<file path="src/rtl/vai_pkg.sv">
// Shared types and constants for the VAI transmit auditor: CCI-P c0/c1 request
// structs, the auditor state enum, the 42-bit cache-line address width, the
// bounds window (VAI_WINDOW_BITS), and the address rebase helper.
package vai_pkg;

  localparam int VAI_ADDR_WIDTH  = 42;
  localparam int VAI_WINDOW_BITS = 30;

  typedef logic [VAI_ADDR_WIDTH-1:0] t_ccip_clAddr;

  typedef enum logic [1:0] {
    ST_RUN   = 2'd0,
    ST_FENCE = 2'd1,
    ST_HELD  = 2'd2
  } vai_state_e;

  // c0 (read) request header
  typedef struct packed {
    logic [1:0]   vc_sel;
    logic [1:0]   rsvd1;
    logic [1:0]   cl_len;
    logic [3:0]   req_type;
    logic [1:0]   rsvd0;
    t_ccip_clAddr address;
    logic [15:0]  mdata;
  } t_ccip_c0_ReqMemHdr;

  // c1 (write) request header
  typedef struct packed {
    logic [5:0]   rsvd2;
    logic [1:0]   vc_sel;
    logic         sop;
    logic         rsvd1;
    logic [1:0]   cl_len;
    logic [3:0]   req_type;
    logic [1:0]   rsvd0;
    t_ccip_clAddr address;
    logic [15:0]  mdata;
  } t_ccip_c1_ReqMemHdr;

  typedef struct packed {
    t_ccip_c0_ReqMemHdr hdr;
    logic               valid;
  } t_if_ccip_c0_Tx;

  typedef struct packed {
    t_ccip_c1_ReqMemHdr hdr;
    logic [511:0]       data;
    logic               valid;
  } t_if_ccip_c1_Tx;

  // Sub-AFU addresses are relative to its window; the mux sees absolute
  // addresses. The sum wraps modulo 2^42 by construction.
  function automatic t_ccip_clAddr vai_rebase(input t_ccip_clAddr addr,
                                              input t_ccip_clAddr off);
    return addr + off;
  endfunction

endpackage

</file>
<file path="src/rtl/vai_tx_auditor_if.sv">
// Bundle of the auditor's request/response paths between a sub-AFU and the mux.
// Ports: afu_c0Tx/afu_c1Tx requests in, rx_c0_rsp/rx_c1_rsp response strobes in,
//        mux_c0Tx/mux_c1Tx audited requests out (slave = auditor side).
interface vai_tx_auditor_if;
  import vai_pkg::*;

  t_if_ccip_c0_Tx afu_c0Tx;
  t_if_ccip_c1_Tx afu_c1Tx;
  t_if_ccip_c0_Tx mux_c0Tx;
  t_if_ccip_c1_Tx mux_c1Tx;
  logic           rx_c0_rsp;
  logic           rx_c1_rsp;

  modport master (
    output afu_c0Tx, afu_c1Tx, rx_c0_rsp, rx_c1_rsp,
    input  mux_c0Tx, mux_c1Tx
  );

  modport slave (
    input  afu_c0Tx, afu_c1Tx, rx_c0_rsp, rx_c1_rsp,
    output mux_c0Tx, mux_c1Tx
  );

endinterface

</file>
<file path="src/rtl/vai_outstanding_cnt.sv">
// Outstanding-request counter for one CCI-P channel; count updates one cycle after inc/dec.
// No backpressure: saturates at all-ones and holds at zero, flagging err combinationally.
// Ports: clk, reset, inc (request emitted), dec (response seen), count, err.
module vai_outstanding_cnt #(
  parameter int CNT_WIDTH = 10
) (
  input  logic                 clk,
  input  logic                 reset,
  input  logic                 inc,
  input  logic                 dec,
  output logic [CNT_WIDTH-1:0] count,
  output logic                 err
);

  localparam logic [CNT_WIDTH-1:0] CNT_MAX = {CNT_WIDTH{1'b1}};

  // A simultaneous inc and dec cancel, so only the lone cases can misbehave.
  always_comb begin
    err = 1'b0;
    if (inc && !dec && (count == CNT_MAX)) err = 1'b1;
    if (dec && !inc && (count == '0))      err = 1'b1;
  end

  always_ff @(posedge clk) begin
    if (reset) begin
      count <= '0;
    end else if (inc && !dec && (count != CNT_MAX)) begin
      count <= count + 1'b1;
    end else if (dec && !inc && (count != '0)) begin
      count <= count - 1'b1;
    end
  end

endmodule

</file>
<file path="src/rtl/vai_tx_auditor.sv">
// Audits and rebases one sub-AFU's CCI-P requests; accepted requests appear on mux_* one cycle later.
// No backpressure: while fenced/held (or out of window) requests are dropped, never stalled.
// Ports: clk, reset, sub_afu_reset, offset, tx (slave modport), quiesced, audit_err, drop_cnt.
// Optional: define VAI_AUDIT_BOUNDS_EN to drop requests outside the 2^VAI_WINDOW_BITS window.
module vai_tx_auditor
  import vai_pkg::*;
#(
  parameter int CNT_WIDTH = 10
) (
  input  logic                   clk,
  input  logic                   reset,
  input  logic                   sub_afu_reset,
  input  logic [63:0]            offset,
  vai_tx_auditor_if.slave        tx,
  output logic                   quiesced,
  output logic                   audit_err,
  output logic [31:0]            drop_cnt
);

  vai_state_e         state;
  logic               state_run;
  logic               c0_oob, c1_oob;
  logic               c0_acc, c1_acc;
  logic               c0_drop, c1_drop;
  logic               c0_err, c1_err;
  logic [CNT_WIDTH-1:0] c0_count, c1_count;
  t_ccip_c0_ReqMemHdr c0_hdr;
  t_ccip_c1_ReqMemHdr c1_hdr;
  t_if_ccip_c0_Tx     c0_q;
  t_if_ccip_c1_Tx     c1_q;

  // Only the low 42 offset bits form a cache-line address.
  logic unused_offset_hi;
  assign unused_offset_hi = ^offset[63:VAI_ADDR_WIDTH];

`ifdef VAI_AUDIT_BOUNDS_EN
  assign c0_oob = tx.afu_c0Tx.valid &&
                  (tx.afu_c0Tx.hdr.address[VAI_ADDR_WIDTH-1:VAI_WINDOW_BITS] != '0);
  assign c1_oob = tx.afu_c1Tx.valid &&
                  (tx.afu_c1Tx.hdr.address[VAI_ADDR_WIDTH-1:VAI_WINDOW_BITS] != '0);
`else
  assign c0_oob = 1'b0;
  assign c1_oob = 1'b0;
`endif

  // The cycle sub_afu_reset is first seen we are still in RUN, so a request
  // in that cycle passes; the fence applies from the next cycle on.
  assign state_run = (state == ST_RUN);
  assign c0_acc    = tx.afu_c0Tx.valid && state_run && !c0_oob;
  assign c1_acc    = tx.afu_c1Tx.valid && state_run && !c1_oob;
  // Only fence drops are counted; bounds drops are reported via audit_err.
  assign c0_drop   = tx.afu_c0Tx.valid && !state_run;
  assign c1_drop   = tx.afu_c1Tx.valid && !state_run;

  // Rebase uses the offset sampled alongside the request, so an offset
  // update applies to the very next request without stalling.
  always_comb begin
    c0_hdr         = tx.afu_c0Tx.hdr;
    c0_hdr.address = vai_rebase(tx.afu_c0Tx.hdr.address, offset[VAI_ADDR_WIDTH-1:0]);
    c1_hdr         = tx.afu_c1Tx.hdr;
    c1_hdr.address = vai_rebase(tx.afu_c1Tx.hdr.address, offset[VAI_ADDR_WIDTH-1:0]);
  end

  // Header/data need no reset: they are ignored unless valid is set.
  always_ff @(posedge clk) begin
    if (reset) begin
      c0_q.valid <= 1'b0;
      c1_q.valid <= 1'b0;
    end else begin
      c0_q.valid <= c0_acc;
      c1_q.valid <= c1_acc;
    end
    c0_q.hdr  <= c0_hdr;
    c1_q.hdr  <= c1_hdr;
    c1_q.data <= tx.afu_c1Tx.data;
  end

  assign tx.mux_c0Tx = c0_q;
  assign tx.mux_c1Tx = c1_q;

  vai_outstanding_cnt #(.CNT_WIDTH(CNT_WIDTH)) u_cnt_c0 (
    .clk   (clk),
    .reset (reset),
    .inc   (c0_acc),
    .dec   (tx.rx_c0_rsp),
    .count (c0_count),
    .err   (c0_err)
  );

  vai_outstanding_cnt #(.CNT_WIDTH(CNT_WIDTH)) u_cnt_c1 (
    .clk   (clk),
    .reset (reset),
    .inc   (c1_acc),
    .dec   (tx.rx_c1_rsp),
    .count (c1_count),
    .err   (c1_err)
  );

  // Quiesce FSM; quiesced is registered alongside the state it reflects.
  always_ff @(posedge clk) begin
    if (reset) begin
      state    <= ST_RUN;
      quiesced <= 1'b0;
    end else begin
      case (state)
        ST_RUN: begin
          quiesced <= 1'b0;
          if (sub_afu_reset) state <= ST_FENCE;
        end
        ST_FENCE: begin
          // Wait for every emitted request to be answered before HELD,
          // regardless of whether sub_afu_reset is still asserted.
          if ((c0_count == '0) && (c1_count == '0)) begin
            state    <= ST_HELD;
            quiesced <= 1'b1;
          end
        end
        ST_HELD: begin
          if (!sub_afu_reset) begin
            state    <= ST_RUN;
            quiesced <= 1'b0;
          end
        end
        default: begin
          state    <= ST_RUN;
          quiesced <= 1'b0;
        end
      endcase
    end
  end

  always_ff @(posedge clk) begin
    if (reset) begin
      audit_err <= 1'b0;
      drop_cnt  <= '0;
    end else begin
      audit_err <= audit_err | c0_err | c1_err | c0_oob | c1_oob;
      drop_cnt  <= drop_cnt + 32'(c0_drop) + 32'(c1_drop);
    end
  end

endmodule

</file>
<file path="src/flat_wrapper.sv">
// flat-port wrapper written by rule: the top's interface ports become plain ports
module vai_tx_auditor_flat import vai_pkg::*;
#(
  parameter int CNT_WIDTH = 10
)
  (clk, reset, sub_afu_reset, offset, quiesced, audit_err, drop_cnt, tx_afu_c0Tx, tx_afu_c1Tx, tx_rx_c0_rsp, tx_rx_c1_rsp, tx_mux_c0Tx, tx_mux_c1Tx);
  vai_tx_auditor_if tx_i ();
  input  logic clk;
  input  logic reset;
  input  logic sub_afu_reset;
  input  logic [63:0] offset;
  output logic quiesced;
  output logic audit_err;
  output logic [31:0] drop_cnt;
  input wire logic [$bits(tx_i.afu_c0Tx)-1:0] tx_afu_c0Tx;
  input wire logic [$bits(tx_i.afu_c1Tx)-1:0] tx_afu_c1Tx;
  input wire logic [$bits(tx_i.rx_c0_rsp)-1:0] tx_rx_c0_rsp;
  input wire logic [$bits(tx_i.rx_c1_rsp)-1:0] tx_rx_c1_rsp;
  output wire logic [$bits(tx_i.mux_c0Tx)-1:0] tx_mux_c0Tx;
  output wire logic [$bits(tx_i.mux_c1Tx)-1:0] tx_mux_c1Tx;
  assign tx_i.afu_c0Tx = tx_afu_c0Tx;
  assign tx_i.afu_c1Tx = tx_afu_c1Tx;
  assign tx_i.rx_c0_rsp = tx_rx_c0_rsp;
  assign tx_i.rx_c1_rsp = tx_rx_c1_rsp;
  assign tx_mux_c0Tx = tx_i.mux_c0Tx;
  assign tx_mux_c1Tx = tx_i.mux_c1Tx;
  vai_tx_auditor #(.CNT_WIDTH(CNT_WIDTH)) u_core (.clk(clk), .reset(reset), .sub_afu_reset(sub_afu_reset), .offset(offset), .tx(tx_i), .quiesced(quiesced), .audit_err(audit_err), .drop_cnt(drop_cnt));
endmodule
</file>
<file path="config.mk">
export PLATFORM = asap7
export DESIGN_NAME = vai_tx_auditor_flat
export DESIGN_NICKNAME = d
export VERILOG_FILES = /design/src/rtl/vai_pkg.sv /design/src/rtl/vai_tx_auditor_if.sv /design/src/rtl/vai_outstanding_cnt.sv /design/src/rtl/vai_tx_auditor.sv /design/src/flat_wrapper.sv
export SDC_FILE = /design/constraint.sdc
export NUM_CORES = 1
export LEC_CHECK = 0
export ABC_AREA = 1
export BUFFER_PORTS_ARGS = -buffer_cell BUFx2_ASAP7_75t_R
export CORE_AREA = 1.5 1.5 47.5 47.7
export CORNER = BC
export CTS_CLUSTER_DIAMETER = 20
export CTS_CLUSTER_SIZE = 14
export DETAILED_ROUTE_END_ITERATION = 10
export DIE_AREA = 0 0 49 49.2
export GPL_ROUTABILITY_DRIVEN = 0
export PLACE_DENSITY = 0.36
export SKIP_LAST_GASP = 1
export SYNTH_ARGS = -nofsm -noshare
export SYNTH_HDL_FRONTEND = slang
export SYNTH_SLANG_ARGS = --single-unit
</file>
<file path="constraint.sdc">
# times in ps, capacitances in fF
create_clock -name clk -period 840 [get_ports clk]
set_input_delay 168 -clock clk [delete_from_list [all_inputs] [get_ports clk]]
set_output_delay 168 -clock clk [all_outputs]
set_load 0.5 [all_outputs]
</file>
==> flow_summary.json <==
{
  "status": "finished clean",
  "clk_path_buf_depth": 3,
  "wl_m2_microns": 5140,
  "async_reset_ff_share_pct": 0,
  "tightest_slew_ps": 189,
  "ant_nets": 0,
  "yosysWarnings": 1,
  "drive_gt1_share_pct": 47.4,
  "yosysSeqAreaShare_pct": 56.6,
  "htree_levels": 2,
  "rows": 170,
  "period_minus_slack_ps": 351,
  "vias": 26600,
  "fin_skew_ps": 10.9,
  "post_cts_resized": 0,
  "cp_data_arrival_time_ps": 414,
  "r2r_end": "u_core.drop_cnt[30]",
  "grt.overflow.total": 0,
  "grt_pass1_wl_microns": 19600,
  "min_from": "u_core.drop_cnt[3]",
  "cpLargestDelayFamily": "buffers and inverters",
  "syn_inst": 2722,
  "drv_cap": 0,
  "synth_flop_cell": "DFFHQNx1",
  "first_iter_violations": 347,
  "dr.pass1.iters": 6,
  "cts_root_buf": "BUFx16f",
  "ctsHoldBuffers": 0,
  "grt_max_degree": 32,
  "rsz0062_at_grt": "no",
  "drt-total-wl_microns": 15100,
  "fp.dieH_microns": 49.2,
  "drc": 0,
  "r2r_cells": 12,
  "diodes": 0,
  "synth.distinct_cells": 32,
  "cp_slowest_cell": "OAI21x1",
  "cpPeakStageDelay_ps": 48,
  "path_class": "in2reg",
  "synth_area_sq_um": 369,
  "worstPathCellList": "BUFx2 > INVx1 > NOR3x1 > OAI21x1 > INVx2 > NOR2x1 > INVx2 > OA21x2 > OA21x2",
  "via_per_inst": 5.79,
  "critPathMaxFanout": 17,
  "startpoint_type": "primary input",
  "track_usage_pct": 7.20,
  "worstPathBufferInverterCount": 4,
  "ys_ff_latch": 716,
  "grt_pass1_vias": 25500,
  "cp-end-kind": "flip-flop",
  "fin_nets": 4906,
  "dr_wl_m3_microns": 5410,
  "core_area_sq_um": 2110,
  "fmax_ghz": 2.85,
  "crit_required_ps": 902,
  "finalCritPeriodShare_pct": 41.8,
  "min_to": "u_core.drop_cnt[3]",
  "reg2reg_from": "u_core.state[1]",
  "setup_viol": 0,
  "die-width_microns": 49,
  "portBuffers": 1400,
  "dpl.hpwl_microns": 13400,
  "ir_drop_v": 0.00293,
  "max_slew_margin_pct": 40.9,
  "clock-sinks": 716,
  "worstHoldPathType": "reg2reg",
  "tritoncts": "built",
  "whs_ps": 45.9,
  "pwr_density_cell_nw_per_um2": 6930,
  "route.m4.wl_microns": 2740,
  "start_util_pct": 17.5,
  "synthToLayoutAreaGrowth_pct": 37.8,
  "io_pins": 1423,
  "syn_nets": 3456,
  "reg2reg_slack_ps": 518,
  "cts_post_setup_buffers_inserted": 0,
  "hold_depth": 1,
  "clk_latency_ps": 82,
  "leakagePower_uw": 0.304,
  "fin_setup_tns_ps": 0,
  "syn_area_per_cell_sq_um": 0.136,
  "clk_pin_slew_ps": 11,
  "die-area_sq_um": 2410,
  "routedWlPerCell_microns": 3.28,
  "finalHoldViolations": 0,
  "slew_viol_final": 0,
  "cts_buffers": 57
}
registers in the layout (all words and copies together), names as in the netlist:
| register | cells |
|---|---|
| u_core.state | 2 |
| u_core.audit_err | 1 |
| u_core.tx.mux_c0Tx | 71 |
| u_core.drop_cnt | 32 |
| u_core.quiesced | 1 |
| u_core.u_cnt_c0.count | 10 |
| u_core.u_cnt_c1.count | 10 |
| u_core.tx.mux_c1Tx | 589 |
layer usage:
layer	track usage, %	vias to the layer above
M1	-	10700
M2	13.4	12900
M3	11.3	2109
M4	6.82	956
M5	4.78	6
M6	0	0
M7	0	-
synth_stat cells (4+ instances only):
cell type,count,share of area [%]
AOI21x1,63,2.0
BUFx2,7,0.14
AO21x1,179,4.2
OAI21x1,46,1.5
FAx1,5,0.28
AOI221x1,11,0.61
OA21x2,66,1.8
NOR3x1,6,0.26
XNOR2x2,36,1.6
XOR2x2,163,7.1
AND4x1,4,0.11
INVx1,860,10
OR4x1,6,0.17
NOR2x1,128,3.0
MAJx2,9,0.32
AND2x2,236,5.6
NAND2x1,109,2.6
AND3x1,45,1.1
OR2x2,4,0.095
DFFHQNx1,716,57
NAND3x1,8,0.35
logic make-up (layout without fill, tap and decap cells):
kind of cell	Yosys count	after routing	synth area share, %
XOR/XNOR	199	199	8.65
AND/OR/NAND/NOR	551	551	13.4
AO/OA/AOI/OAI	371	371	10.4
buffers and inverters	871	2324	10.4
adder cells (fa/ha/maj)	14	14	0.596
flip-flops	716	716	56.6
stage by stage:
stage | setup slack [ps] | util, % | cells | power [uW] | instance area (sq um)
2_1_floorplan | 458 | - | 2722 | 1890 | 369
4_1_cts | 498 | 24.1 | 4601 | 3590 | 509
6_report | 489 | 24.1 | 4601 | 3530 | 509
5_1_grt | 482 | 24.1 | 4601 | 3650 | 509
3_5_place_dp | 414 | 22.9 | 4539 | 2160 | 483
3_3_place_gp | 410 | 22.9 | 4539 | 2160 | 483
layout make-up:
type | instances | area [sq um]
repair buffers | 1400 | 102
clock inverters | 4 | 1.09
multi-input cells | 1135 | 122
fillers | 9380 | 1600
well taps | 426 | 12.4
clock buffers | 58 | 24.8
inverters | 862 | 37.7
flip-flops and latches | 716 | 209
layout by cell type, fill, tap and decap left out, types with 4 or more instances in the layout:
| cell type | n |
|---|---|
| NOR3x1 | 6 |
| OR4x1 | 6 |
| NAND3x1 | 8 |
| OA21x2 | 66 |
| INVx1 | 860 |
| AND3x1 | 45 |
| BUFx2 | 1400 |
| BUFx16f | 5 |
| NOR2x1 | 128 |
| FAx1 | 5 |
| AOI21x1 | 63 |
| OR2x2 | 4 |
| AOI221x1 | 11 |
| AND4x1 | 4 |
| MAJx2 | 9 |
| BUFx24 | 53 |
| NAND2x1 | 109 |
| OAI21x1 | 46 |
| DFFHQNx1 | 716 |
| AND2x2 | 236 |
| XNOR2x2 | 36 |
| XOR2x2 | 163 |
| AO21x1 | 179 |
worst max path at each step:
stage                   startpoint                       end  slack [ps]  cells past startpoint
6_report            tx_afu_c0Tx[0]  u_core.u_cnt_c0.count[3]         489                      9
5_1_grt             tx_afu_c0Tx[0]  u_core.u_cnt_c0.count[3]         482                      9
4_1_cts        u_core.drop_cnt[13]              drop_cnt[13]         498                      2
3_5_place_dp        tx_afu_c0Tx[0]  u_core.u_cnt_c0.count[3]         414                      9
3_3_place_gp        tx_afu_c0Tx[0]  u_core.u_cnt_c0.count[3]         410                      9
2_1_floorplan       tx_afu_c1Tx[0]       u_core.drop_cnt[28]         458                     11
report_power, final:
part | switching (uW) | total, uW | internal [uW]
Combinational | 324 | 693 | 369
Clock | 504 | 1420 | 912
Sequential | 44.7 | 1420 | 1370
No activity file was read; power rests on OpenSTA's default activity.
